===== config.mk =====
export PLATFORM = asap7
export DESIGN_NAME = tinymips_loader
export DESIGN_NICKNAME = d
export VERILOG_FILES = /design/src/rtl/tinymips_loader.sv
export SDC_FILE = /design/constraint.sdc
export NUM_CORES = 1
export LEC_CHECK = 0
export BUFFER_PORTS_ARGS = -buffer_cell BUFx2_ASAP7_75t_R
export CORE_UTILIZATION = 40
export CORNER = BC
export DETAILED_ROUTE_END_ITERATION = 10
export MAX_ROUTING_LAYER = M5
export PLACE_DENSITY_LB_ADDON = 0.15
export SLEW_MARGIN = 15
export SYNTH_ARGS = -nofsm -noshare
export SYNTH_HDL_FRONTEND = slang
export SYNTH_SLANG_ARGS = --single-unit

===== constraint.sdc =====
# times in ps, capacitances in fF
create_clock -name clk -period 285 [get_ports clk]
set_input_delay 14.25 -clock clk [delete_from_list [all_inputs] [get_ports clk]]
set_output_delay 14.25 -clock clk [all_outputs]
set_load 0.5 [all_outputs]

===== src/rtl/tinymips_loader.sv =====
// Boot loader: byte stream -> big-endian 16-bit words written to blram from address 0, then releases the CPU.
// Define TINYMIPS_LOADER_CHECKSUM_EN to require an XOR trailer byte after the last word.
module tinymips_loader #(
  parameter int SIZE  = 8,
  parameter int DEPTH = 2**SIZE
) (
  input  logic            clk,
  input  logic            rst,
  input  logic            start,
  input  logic [7:0]      byte_in,
  input  logic            byte_valid,
  output logic            byte_ready,
  output logic            wrEn,
  output logic [SIZE-1:0] addr_toRAM,
  output logic [15:0]     data_toRAM,
  output logic            mem_sel,
  output logic            cpu_rst,
  output logic            done,
  output logic            err
);

  typedef enum logic [2:0] {
    IDLE, HDR_HI, HDR_LO, DATA_HI, DATA_LO,
`ifdef TINYMIPS_LOADER_CHECKSUM_EN
    CHK,
`endif
    RUN, ERR
  } state_t;

  localparam logic [16:0] DEPTH_L = 17'(DEPTH);

  state_t        state;
  logic [15:0]   wordCnt;
  logic [SIZE:0] addrCnt;
  logic [7:0]    hiByte;
  logic [7:0]    csum;

  logic        hs;
  logic [16:0] hdrN;
  logic        lastWord;
  logic        canStart;

  assign hs       = byte_valid & byte_ready;
  assign hdrN     = {1'b0, wordCnt[15:8], byte_in};
  // addrCnt is one bit wider than the RAM address so a full-DEPTH program ends cleanly.
  assign lastWord = (17'(addrCnt) + 17'd1) == {1'b0, wordCnt};
  assign canStart = start && (state == IDLE || state == RUN || state == ERR);

  always_ff @(posedge clk) begin
    if (rst) begin
      state      <= IDLE;
      byte_ready <= 1'b0;
      wrEn       <= 1'b0;
      addr_toRAM <= '0;
      data_toRAM <= '0;
      mem_sel    <= 1'b1;
      cpu_rst    <= 1'b1;
      done       <= 1'b0;
      err        <= 1'b0;
      wordCnt    <= '0;
      addrCnt    <= '0;
      hiByte     <= '0;
      csum       <= '0;
    end else begin
      wrEn <= 1'b0;
      if (canStart) begin
        state      <= HDR_HI;
        byte_ready <= 1'b1;
        addrCnt    <= '0;
        csum       <= '0;
        mem_sel    <= 1'b1;
        cpu_rst    <= 1'b1;
        done       <= 1'b0;
        err        <= 1'b0;
      end else begin
        case (state)
          HDR_HI: if (hs) begin
            wordCnt[15:8] <= byte_in;
            state         <= HDR_LO;
          end
          HDR_LO: if (hs) begin
            wordCnt[7:0] <= byte_in;
            if (hdrN == 17'd0 || hdrN > DEPTH_L) begin
              state      <= ERR;
              err        <= 1'b1;
              byte_ready <= 1'b0;
            end else begin
              state <= DATA_HI;
            end
          end
          DATA_HI: if (hs) begin
            hiByte <= byte_in;
            csum   <= csum ^ byte_in;
            state  <= DATA_LO;
          end
          DATA_LO: if (hs) begin
            wrEn       <= 1'b1;
            data_toRAM <= {hiByte, byte_in};
            addr_toRAM <= addrCnt[SIZE-1:0];
            addrCnt    <= addrCnt + 1'b1;
            csum       <= csum ^ byte_in;
            if (lastWord) begin
`ifdef TINYMIPS_LOADER_CHECKSUM_EN
              state <= CHK;
`else
              state      <= RUN;
              byte_ready <= 1'b0;
`endif
            end else begin
              state <= DATA_HI;
            end
          end
`ifdef TINYMIPS_LOADER_CHECKSUM_EN
          CHK: if (hs) begin
            byte_ready <= 1'b0;
            if (byte_in == csum) begin
              state <= RUN;
            end else begin
              state <= ERR;
              err   <= 1'b1;
            end
          end
`endif
          // Release happens one cycle after entry, so the final write lands while the loader still owns RAM.
          RUN: begin
            byte_ready <= 1'b0;
            mem_sel    <= 1'b0;
            cpu_rst    <= 1'b0;
            done       <= 1'b1;
          end
          ERR: begin
            byte_ready <= 1'b0;
            err        <= 1'b1;
            cpu_rst    <= 1'b1;
            mem_sel    <= 1'b1;
          end
          default: ;
        endcase
      end
    end
  end

endmodule

==> summary by stage, run 1 <==
Routing
After detailed routing, the number of vias per cell comes to 6.592. For this run, design rule violations remaining after detail routing come to 0. The overall routed net length is 838 µm.

The total M3 wirelength after detailed routing is 386 µm. Dividing the detail-routed wire length by the instance count gives roughly 1.8 µm. The first routing iteration left 96 violations. The sum of routed wire segments on M2 is 373 µm. The post-route antenna net violation count is 0. The detailed router placed 3072 vias in this run.

The pre-antenna-repair detailed-routing pass consisted of 2 iterations. After detailed routing, the M4 layer carries 51 µm of wire.

Global routing
The wire length of the first global-routing pass is roughly 1.4 mm. Entering global routing, the biggest net connects 43 pins. Global routing finished with a remaining overflow of 0. The global routing usage summed across all routing layers is 0.08747. The number of global-route vias before repair is 2895.

Yosys
The most frequently used cell type in the post-synthesis netlist is DFFHQNx1_ASAP7_75t_R. Of the post-synthesis cell area, the dominant cell type holds 0.4262. In the synthesized netlist the dominant register cell turns out to be DFFHQNx1_ASAP7_75t_R. The Yosys warning count is 1. The post-synthesis average cell area is 0.1316 µm². In this run, distinct cell masters in the synthesized netlist total 30.

Counting every net in the synthesized netlist gives 350. Counting flops with an async set or reset pin after synthesis yields a share of 0. The area of the mapped netlist is 44.47 µm². Synthesis produced a netlist whose cell count is 338. Counting instances in the post-synthesis netlist gives the leading cell types as DFFHQNx1_ASAP7_75t_R (65), OA211x2_ASAP7_75t_R (51), NAND2x1_ASAP7_75t_R (45). The register bit count reported by yosys is 65.

By area the synthesized netlist is led by DFFHQNx1_ASAP7_75t_R (43%), OA211x2_ASAP7_75t_R (13%), NAND2x1_ASAP7_75t_R (8.9%). The sequential-to-total area share from yosys stat is 0.4262. The library cell occupying the most area in the post-synthesis netlist is DFFHQNx1_ASAP7_75t_R.

Placement
Once detailed placement completed, the half-perimeter wirelength came to 593.4 µm. The congestion estimate from routability-driven global placement came to 0.5651. The cell count after placement is 435. The number of buffer cells added on primary ports is 41.

STA
The number of failing setup endpoints in the final timing report is 0. At the pin with the least slew margin, the transition time is between 100 and 150 ps. Summed over all failing endpoints, the final setup total negative slack is 0 ps. The clock period minus final worst setup slack is approximately 240 ps. The highest achievable clock rate is 4130 MHz. The count of endpoints failing hold in the final timing report was 0. The final period utilization is 0.8496. The count of final max-slew check failures was 0. The tightest slew margin relative to the limit is 0.6701. The clock skew is around 4.1 ps. Setup repair after global routing left no endpoint under its margin.

Floorplanning
The region available for standard cell placement spans 107.5 µm². The area of the die is 157.3 µm². The floorplan has 38 rows. The die is between 10 and 15 µm tall. The floorplan step set the die width to 12.54 µm. For this configuration, the core starts out at a cell density of 0.4137. During I/O placement, the number of pins put on the boundary was 42.

Finish
The net count of the finished layout is 397. The number of antenna diodes in the final layout is 0. The finished layout holds approximately 470 standard cells, fillers aside. In the final layout, the share of cells above drive strength 1 is 0.4333. The post-synthesis to final-layout area growth is 15.02%.

The filler cells instantiated in the layout total 583.

CTS
The deepest clock path buffer count is 2. In this run, CTS created clock tree buffers numbering 9. Post-CTS repair changed the size of 0 cells. The number of levels the H-tree was split into is 3.

The clock insertion delay at the later pin of the skew report is 48 ps. The number of sinks driven by the clock tree is 65. The clock-pin slew on the worst setup and hold paths is roughly 31 ps. The tree is rooted in a BUFx2_ASAP7_75t_R. TritonCTS built the clock tree.

Pwr
The clock network power share is 0.395. Power comes to between 600 and 700 µW. In this run the power density over the cells is around 13000 nW/µm². The share of total power dissipated in sequential elements is 0.531.

Of the total power, the share spent switching nets is 0.2770. VDD sags by at most around 6200 µV. The analysis attributes to net switching a power of between 150 and 200 µW. The internal portion of the total power is 478.0 µW. The leakage component of the power is 34.50 nW. The share of total power dissipated in combinational logic is 0.074.

Critical path
Data arrives at the worst endpoint at 281 ps. The kind of start point of the critical path is a flop. STA classifies the critical path endpoint as a flop. The critical path data required time is ~320 ps. The highest net fanout along the worst path is 8.

The critical path is of the reg -> reg type.

Job
The tool flagged a number of max-cap violations equal to 0.

Run status
The run finished with clean final reports.

Min path
The worst min-delay path category is in -> reg.
[cell families after synthesis]
group                    Yosys count  share of synthesized area
AO/OA/AOI/OAI                     93                     0.2289
buffers and inverters             68                    0.08754
AND/OR/NAND/NOR                   95                     0.1964
XOR/XNOR                          16                    0.05803
flip-flops                        65                     0.4262
adder cells (fa/ha/maj)            1                   0.002951
[worst max-delay path: stages (launching register included)]
cell and delay (ps):
DFFHQNx1_ASAP7_75t_R 53, OR4x1_ASAP7_75t_R 49, OR3x4_ASAP7_75t_R 40, XNOR2x2_ASAP7_75t_R 21
AND5x1_ASAP7_75t_R 29, OA211x2_ASAP7_75t_R 25, AO21x1_ASAP7_75t_R 15
[sequential cells by signal, summed over array words and instances (netlist names)]
register,flops
done,1
byte_ready,1
addrCnt,9
addr_toRAM,8
data_toRAM,16
cpu_rst,1
err,1
state,3
wrEn,1
hiByte,8
wordCnt,16
[routing by layer]
metal / global-route usage / vias to the layer above / share of wire
M7: - / - / 0
M6: - / 0 / 0
M5: 0.02507 / 0 / 0.031
M4: 0.01784 / 38 / 0.061
M3: 0.1244 / 129 / 0.46
M2: 0.1623 / 1664 / 0.45
M1: - / 1241 / -
[cell usage in the layout, fill, tap and decap left out, types with 3 or more instances in the layout]
cell type	instances
OAI21x1_ASAP7_75t_R	6
INVx1_ASAP7_75t_R	42
AND2x2_ASAP7_75t_R	7
AO21x1_ASAP7_75t_R	22
INVx5_ASAP7_75t_R	3
OA21x2_ASAP7_75t_R	8
BUFx3_ASAP7_75t_R	6
XNOR2x2_ASAP7_75t_R	13
NOR2x1_ASAP7_75t_R	4
DFFHQNx1_ASAP7_75t_R	65
OR3x1_ASAP7_75t_R	11
AND5x1_ASAP7_75t_R	4
OR4x1_ASAP7_75t_R	3
AOI21x1_ASAP7_75t_R	4
OA211x2_ASAP7_75t_R	51
AND4x1_ASAP7_75t_R	3
NAND2x1_ASAP7_75t_R	45
BUFx2_ASAP7_75t_R	66
OR2x2_ASAP7_75t_R	5
AND3x1_ASAP7_75t_R	7
[power groups by stage]
stage | clock, mW | combinational [mW] | sequential, mW
6_report | 0.261 | 0.0489 | 0.351
2_1_floorplan | 0 | 0.0363 | 0.363
3_5_place_dp | 0 | 0.0449 | 0.365
4_1_cts | 0.264 | 0.0490 | 0.351
3_3_place_gp | 0 | 0.0449 | 0.365
5_1_grt | 0.275 | 0.0517 | 0.352
[timing repair]
action	in CTS	in global routing
hold buffers	14	1
hold endpoints to repair	37	4
setup buffers	0	0
[area by class of cell]
cell class              instances  area, µm²  share of cell area
clock buffers                  11      1.166             0.02281
inverters                      42      1.837             0.03592
flip-flops and latches         65      18.95              0.3706
well taps                      76      2.216             0.04333
multi-input cells             205      21.62              0.4227
repair buffers                 62      4.607             0.09008
clock inverters                 5     0.7436             0.01454
[per-stage QoR]
step | area [µm²] | setup slack (ps) | utilization | hold slack, ps
CTS | 51.07 | 44.03 | 0.4752 | 0.2949
finish | 51.15 | 42.86 | 0.4759 | 1.499
global placement | 48.14 | 45.52 | 0.4479 | 28.78
detailed placement | 48.14 | 43.64 | 0.4479 | 28.77
global route | 51.15 | 37.32 | 0.4759 | 0.02826
floorplan | 44.47 | 53.00 | - | 10.57
[final timing paths]
| check | end | startpoint | cells after the start | slack [ps] |
|---|---|---|---|---|
| worst min-delay path | hiByte[3] | byte_in[3] | 3 | 1 |
| worst max register to register | state[2] | addrCnt[1] | 6 | 43 |
| worst max-delay path | state[2] | addrCnt[1] | 6 | 43 |
| worst min register to register | done | done | 1 | 37 |
(Power assumes the default switching activity.)
==> inputs of run 2 (changes only) <==
==> constraint.sdc (replaced) <==
# times in ps, capacitances in fF
create_clock -name clk -period 200 [get_ports clk]
set_input_delay 10 -clock clk [delete_from_list [all_inputs] [get_ports clk]]
set_output_delay 10 -clock clk [all_outputs]
set_load 0.5 [all_outputs]
==> summary by stage, run 2 (same netlist as run 1, synthesis figures left out) <==
Global routing
The final global-route overflow total is 0. The number of global-route vias before repair is between 2k and 3k. Entering global routing, the biggest net connects between 40 and 50 pins. In the global route stage, overall resource usage came out at 0.09042.

The wire length of the first global-routing pass is about 1.4 mm.

CTS
The deepest clock path buffer count is 2. The clock insertion delay at the later pin of the skew report is around 48 ps. The number of instances resized during post-cts repair is 0. The clock-pin slew on the worst setup and hold paths is 26 ps. The TritonCTS clock tree is done. The CTS buffer count is 9. The root buffer cell is BUFx2_ASAP7_75t_R. The number of sinks driven by the clock tree is 65.

The number of levels the H-tree was split into is 3.

Routing
The amount of wire on M4 after detailed routing is 54 µm. After detailed routing, the M3 layer carries approximately 400 µm of wire. The post-route antenna net violation count is 0. After detailed routing, the number of remaining DRC violations is 0. Signal routing reaches up to M5. The detailed router placed ~3.2k vias in this run. The sum of routed wire segments on M2 is 397 µm. For this block, the routed nets add up to 877 µm of wire.

Dividing the detail-routed wire length by the instance count gives 1.744 µm. After the first detailed-routing iteration, the DRC count stood at 74. Using the TritonRoute via totals, the vias-per-cell ratio works out to 6.366.

The first-pass iteration count of the detailed router is 4.

Floorplanning
The die covers between 150 and 200 µm². The die width is 12.54 µm. The core region is 107.5 µm². The starting density of the core is 0.4137. The vertical die dimension is 12.54 µm. The number of ports placed on the die boundary is 42. The floorplan has 38 rows.

STA
For the pin with the worst max-slew slack, the measured transition is 54.60 ps. Setup violations remaining at the end of the flow were counted as 3. The post-route worst hold slack is 7.309 ps. Setup repair after global routing could not meet its margin everywhere. The count of final max-slew check failures is 0. The count of endpoints failing hold in the final timing report is 0. The clock period minus final worst setup slack is 213.4 ps. The clock skew is between 4 and 5 ps. The final period utilization is 1.067.

Setup slack on the critical path of the routed design comes to -13.38 ps. The highest achievable clock rate is 4686 MHz. Headroom to the max-slew limit came out at 0.8294.

Critical path
The worst setup path is captured at a flop. The setup slack of the worst register-to-register path is -13 ps. In this run the critical register-to-register path is launched from addrCnt[2]. The kind of start point of the critical path is a flop. Data arrives at the worst endpoint at 252 ps. The critical path starts at addrCnt[2]. The critical path class is reg -> reg.

Data on the critical path is required at its endpoint by 239 ps. In this run the worst path has a maximum fanout of 3.

Job
The tool flagged a number of max-cap violations equal to 0.

Min path
The start point of the worst min-delay path is byte_valid. The worst min-delay path category is in -> reg.

Finish
The library cells used most frequently in the layout, excluding fill and tap cells, are BUFx2_ASAP7_75t_R (73), DFFHQNx1_ASAP7_75t_R (64), OA211x2_ASAP7_75t_R (51), NAND2x1_ASAP7_75t_R (44), INVx1_ASAP7_75t_R (40). Compared with the post-synthesis result, the final layout area differs by 22.72%. In the final layout, the share of cells above drive strength 1 is 0.4918. The non-filler instance count after layout is 503. In the final layout, the registers with the most flip-flops are data_toRAM (16), wordCnt (16), addrCnt (9). The final layout contains approximately 430 nets. The most common cell after layout, fill and taps aside is BUFx2_ASAP7_75t_R. The antenna diode count is 0.

Pwr
IR analysis of the VDD net gives a maximum drop of 6485 µV. The internal power is 760.0 µW. The fraction of power consumed by combinational cells is 0.081.

Power spread over the standard cell area amounts to 18470 nW/µm². The part of the power in registers is 0.494. Summed over all cells, the static leakage comes to 39.50 nW.

The analysis attributes to net switching a power of 248.0 µW. Of the total power, the clock network draws 0.425. Of the total power, the share spent switching nets is 0.2460. The completed layout was analyzed and its total power is 1.008 mW.

Placement
The worst slack after detailed placement is -13.84 ps. The global placement routability congestion is 0.5419. Counting tap cells, the placed design contains a total of roughly 460 instances. Once detailed placement completed, the half-perimeter wirelength came to 611.6 µm. The number of buffer cells added on primary ports is 41.

Run status
The run finished, with violations left. The final reports fail on negative setup slack.
==> run 2: cell count changes in the layout (fill, tap and decap cells not counted), moves of 2 or more <==
cell and change:
BUFx2_ASAP7_75t_R +7, BUFx3_ASAP7_75t_R +28, BUFx4f_ASAP7_75t_R +2, INVx1_ASAP7_75t_R -2, INVx2_ASAP7_75t_R +2, INVx5_ASAP7_75t_R -2
==> run 2: layer usage <==
layer | vias to the layer above | global-route usage
M1 | 1314 | -
M2 | 1712 | 0.1701
M3 | 142 | 0.1274
M4 | 34 | 0.01908
M5 | 0 | 0.02405
M6 | 0 | -
M7 | - | -
==> run 2: repair_timing <==
item,4_1_cts,5_1_grt
hold buffers,22,1
pin swaps,2,2
setup buffers,1,1
setup endpoints to repair,4,4
endpoints found under the hold margin,39,1
==> run 2: worst paths after layout <==
path / end / cells past startpoint
worst max-delay path: state[2] / 7
worst min-delay path: byte_ready / 5
worst max register to register: state[2] / 7
worst min register to register: done / 1
==> run 2: final cells by class <==
type                       count  area, µm²
timing repair buffer          99      7.786
clock buffer                  13      1.764
fill                         582      52.91
multi-input combinational    205      21.68
sequential                    65      18.97
tap                           76      2.216
inverter                      42      1.866
clock inverter                 3     0.2916
==> run 2: through the flow <==
step | TNS [ps] | cell area, µm² | util
detailed placement | -32.06 | 50.67 | 0.4714
CTS | -26.55 | 54.41 | 0.5062
finish | -25.61 | 54.57 | 0.5077
global route | -51.40 | 54.57 | 0.5077
global placement | -26.19 | 50.67 | 0.4714
floorplan | -56.26 | 44.66 | -
==> run 2: power by group through the flow <==
stage	registers [mW]	clock network [mW]	logic [mW]
floorplan	0.517	0	0.0520
global placement	0.518	0	0.0718
detailed placement	0.518	0	0.0718
CTS	0.498	0.435	0.0814
global route	0.498	0.450	0.0859
finish	0.498	0.428	0.0817
==> run 2: worst max-delay path: stages (launching register included) <==
cell and delay [ps]:
DFFHQNx1_ASAP7_75t_R 45, BUFx3_ASAP7_75t_R 17, XNOR2x2_ASAP7_75t_R 24, XNOR2x2_ASAP7_75t_R 20
AND5x1_ASAP7_75t_R 30, AND5x1_ASAP7_75t_R 30, OA211x2_ASAP7_75t_R 25, AO21x1_ASAP7_75t_R 14
==> inputs of run 3 (changes only) <==
--- a/config.mk
+++ b/config.mk
@@ -10,7 +10,8 @@
 export CORNER = BC
 export DETAILED_ROUTE_END_ITERATION = 10
 export MAX_ROUTING_LAYER = M5
-export PLACE_DENSITY_LB_ADDON = 0.15
+export PLACE_DENSITY_LB_ADDON = 0.08
+export SETUP_SLACK_MARGIN = 10.0
 export SLEW_MARGIN = 15
 export SYNTH_ARGS = -nofsm -noshare
 export SYNTH_HDL_FRONTEND = slang
==> summary by stage, run 3 (same netlist as run 1, synthesis figures left out) <==
Run status
The run finished, with violations left. The checks that failed: negative setup slack.

STA
Measured against its own limit, the worst slew margin works out to 0.8532. Final hold analysis gives a worst-case slack of 5.218 ps. Setup repair after global routing could not meet its margin everywhere. The number of failing setup endpoints in the final timing report is 3. Timing would allow up to roughly 4800 MHz. The clock skew is 4.155 ps. The smallest setup slack after layout is -8.695 ps. Of the available clock period, the critical path in the final layout requires 1.043. At the pin with the least slew margin, the transition time is 46.98 ps. Subtracting the final worst setup slack from the clock period gives 208.7 ps. The count of final max-slew check failures is 0. The count of endpoints failing hold in the final timing report is 0. The total negative slack is -12.29 ps.

Floorplanning
The region available for standard cell placement spans about 110 µm². The die width is 12.54 µm. During I/O placement, the number of pins put on the boundary was 42. The number of core rows is 38. The die is 12.54 µm tall.

The starting density of the core is 0.4137. The die covers 157.3 µm².

Critical path
The worst register-to-register path has a depth of 6. The startpoint of the worst register-to-register path is addrCnt[0]. Walking the worst path, the cells encountered are OR4x2, OR3x4, XNOR2x2, AND5x1, OA211x2, AO21x1.

The delay of the slowest cell on the worst path is 45 ps. At the worst endpoint, the required time is roughly 240 ps. The endpoint identified for the worst register-to-register timing path is state[2]. Among cell families on the critical path, the largest total delay comes from simple AND/OR/NAND/NOR gates. The kind of start point of the critical path is a flop. The critical path class is reg -> reg. The master of the slowest instance on the critical path is DFFHQNx2_ASAP7_75t_R. The category of the worst setup path capture point is a flop. Data on the critical path arrives at its endpoint at 247 ps. The worst register-to-register path has a setup slack of -9 ps. The highest net fanout along the worst path is 6. The buffering stage count on the worst path with inverters included is 0.

Routing
The overall routed net length is 911 µm. In the routed design, unresolved DRC markers number 0. After detailed routing, the number of vias per cell comes to approximately 6.4. The post-route antenna net violation count is 0.

The routed length per instance is ~1.8 µm. The total via count in the routed design is 3171. The first-pass iteration count of the detailed router is 2. The DRC violation total after the first TritonRoute iteration is 73.

Finish
Of the cells placed in the final design, the portion with a size suffix greater than 1 is 0.4953. The most common cell after layout, fill and taps aside is BUFx2_ASAP7_75t_R. The post-synthesis to final-layout area growth is 21.02%. The net count of the finished layout is 431.

The library cells used most frequently in the layout, excluding fill and tap cells, are BUFx2_ASAP7_75t_R (74), DFFHQNx1_ASAP7_75t_R (63), OA211x2_ASAP7_75t_R (51), NAND2x1_ASAP7_75t_R (44), INVx1_ASAP7_75t_R (39). The repair_antennas step left the layout with diodes totalling 0. Once layout is complete, the utilization of the core stands at 0.5007. The largest registers in the layout are data_toRAM (16), wordCnt (16), addrCnt (9).

CTS
In this run the number of H-tree levels came out at 3. For this design, the sink count on the clock tree is 65. TritonCTS built the clock tree.

The CTS buffer count is 9. The root buffer cell is BUFx2_ASAP7_75t_R. After clock tree synthesis, the clock-pin slew on the worst setup and hold paths is 23 ps. The deepest clock path buffer count is 2. At the later pin of the worst-skew pair, clock insertion delay measures 46 ps.

Pwr
The leakage component of the power is 38.56 nW. The power per cell area is between 15000 and 20000 nW/µm². The peak ir drop on the vdd network is roughly 6400 µV.

Global routing
Entering global routing, the biggest net connects 28 pins. The number of global-route vias before repair came to 2886. The wire length of the first global-routing pass is 1.440 mm. In the global route stage, overall resource usage came out at 0.09224.

Summed over all layers, the global routing overflow is 0.

Job
Across the run, the number of max-cap violations was 0.

Min path
The endpoint of the worst hold path is byte_ready. In this run the most critical hold path is launched from start. The worst min-delay path category is in -> reg. The depth of the worst hold-timing path is 6.

Placement
The number of buffer cells added on primary ports is 41. The detailed placer's ending HPWL is 640.6 µm. The global placement routability congestion is 0.5347.
run 3: layout make-up:
cell class              count  area, µm²
fillers                   613      53.67
multi-input cells         205      21.81
flip-flops and latches     65      18.98
repair buffers             96      7.582
well taps                  76      2.216
inverters                  42      1.881
clock buffers              12      1.196
clock inverters             2     0.1458
run 3: through the flow:
stage / area [µm²] / std cells / power [mW] / setup slack (ps)
6_report: 53.81 / 498 / 0.8949 / -8.695
2_1_floorplan: 44.72 / 338 / 0.5696 / -22.92
3_3_place_gp: 50.48 / 459 / 0.5901 / -15.03
4_1_cts: 53.36 / 493 / 0.8978 / -8.758
3_5_place_dp: 50.48 / 459 / 0.5900 / -17.52
5_1_grt: 53.81 / 498 / 0.9186 / -12.56
run 3: power breakdown:
| group | switching (mW) | internal [mW] |
|---|---|---|
| logic | 0.0436 | 0.0388 |
| clock network | 0.176 | 0.139 |
| registers | 0.00480 | 0.493 |
run 3: layer usage:
layer	global-route usage	wire [µm]	share of wire	vias to the layer above
M7	-	0	0	-
M6	-	0	0	0
M5	0.02379	25	0.027	0
M4	0.02007	40	0.044	32
M3	0.1297	425	0.47	119
M2	0.1742	419	0.46	1714
M1	-	-	-	1306
run 3: worst reg2reg max path, stage by stage (launching register included):
cell	delay, ps
DFFHQNx2_ASAP7_75t_R	45
OR4x2_ASAP7_75t_R	37
OR3x4_ASAP7_75t_R	36
XNOR2x2_ASAP7_75t_R	21
AND5x1_ASAP7_75t_R	25
OA211x2_ASAP7_75t_R	24
AO21x1_ASAP7_75t_R	14
run 3: repair_timing:
action,in CTS,in global routing
pin swaps,2,0
setup buffers,1,1
endpoints found under the hold margin,37,8
gates resized for setup,2,2
setup endpoints to repair,12,9
hold buffers,19,4
run 3: worst max-delay path by stage:
stage               depth (start not counted)  endpoint        from
global placement                            6  state[2]  addrCnt[0]
floorplan                                   7  state[2]  addrCnt[0]
detailed placement                          6  state[2]  addrCnt[0]
global route                                7  state[2]  addrCnt[0]
finish                                      6  state[2]  addrCnt[0]
CTS                                         6  state[2]  addrCnt[0]
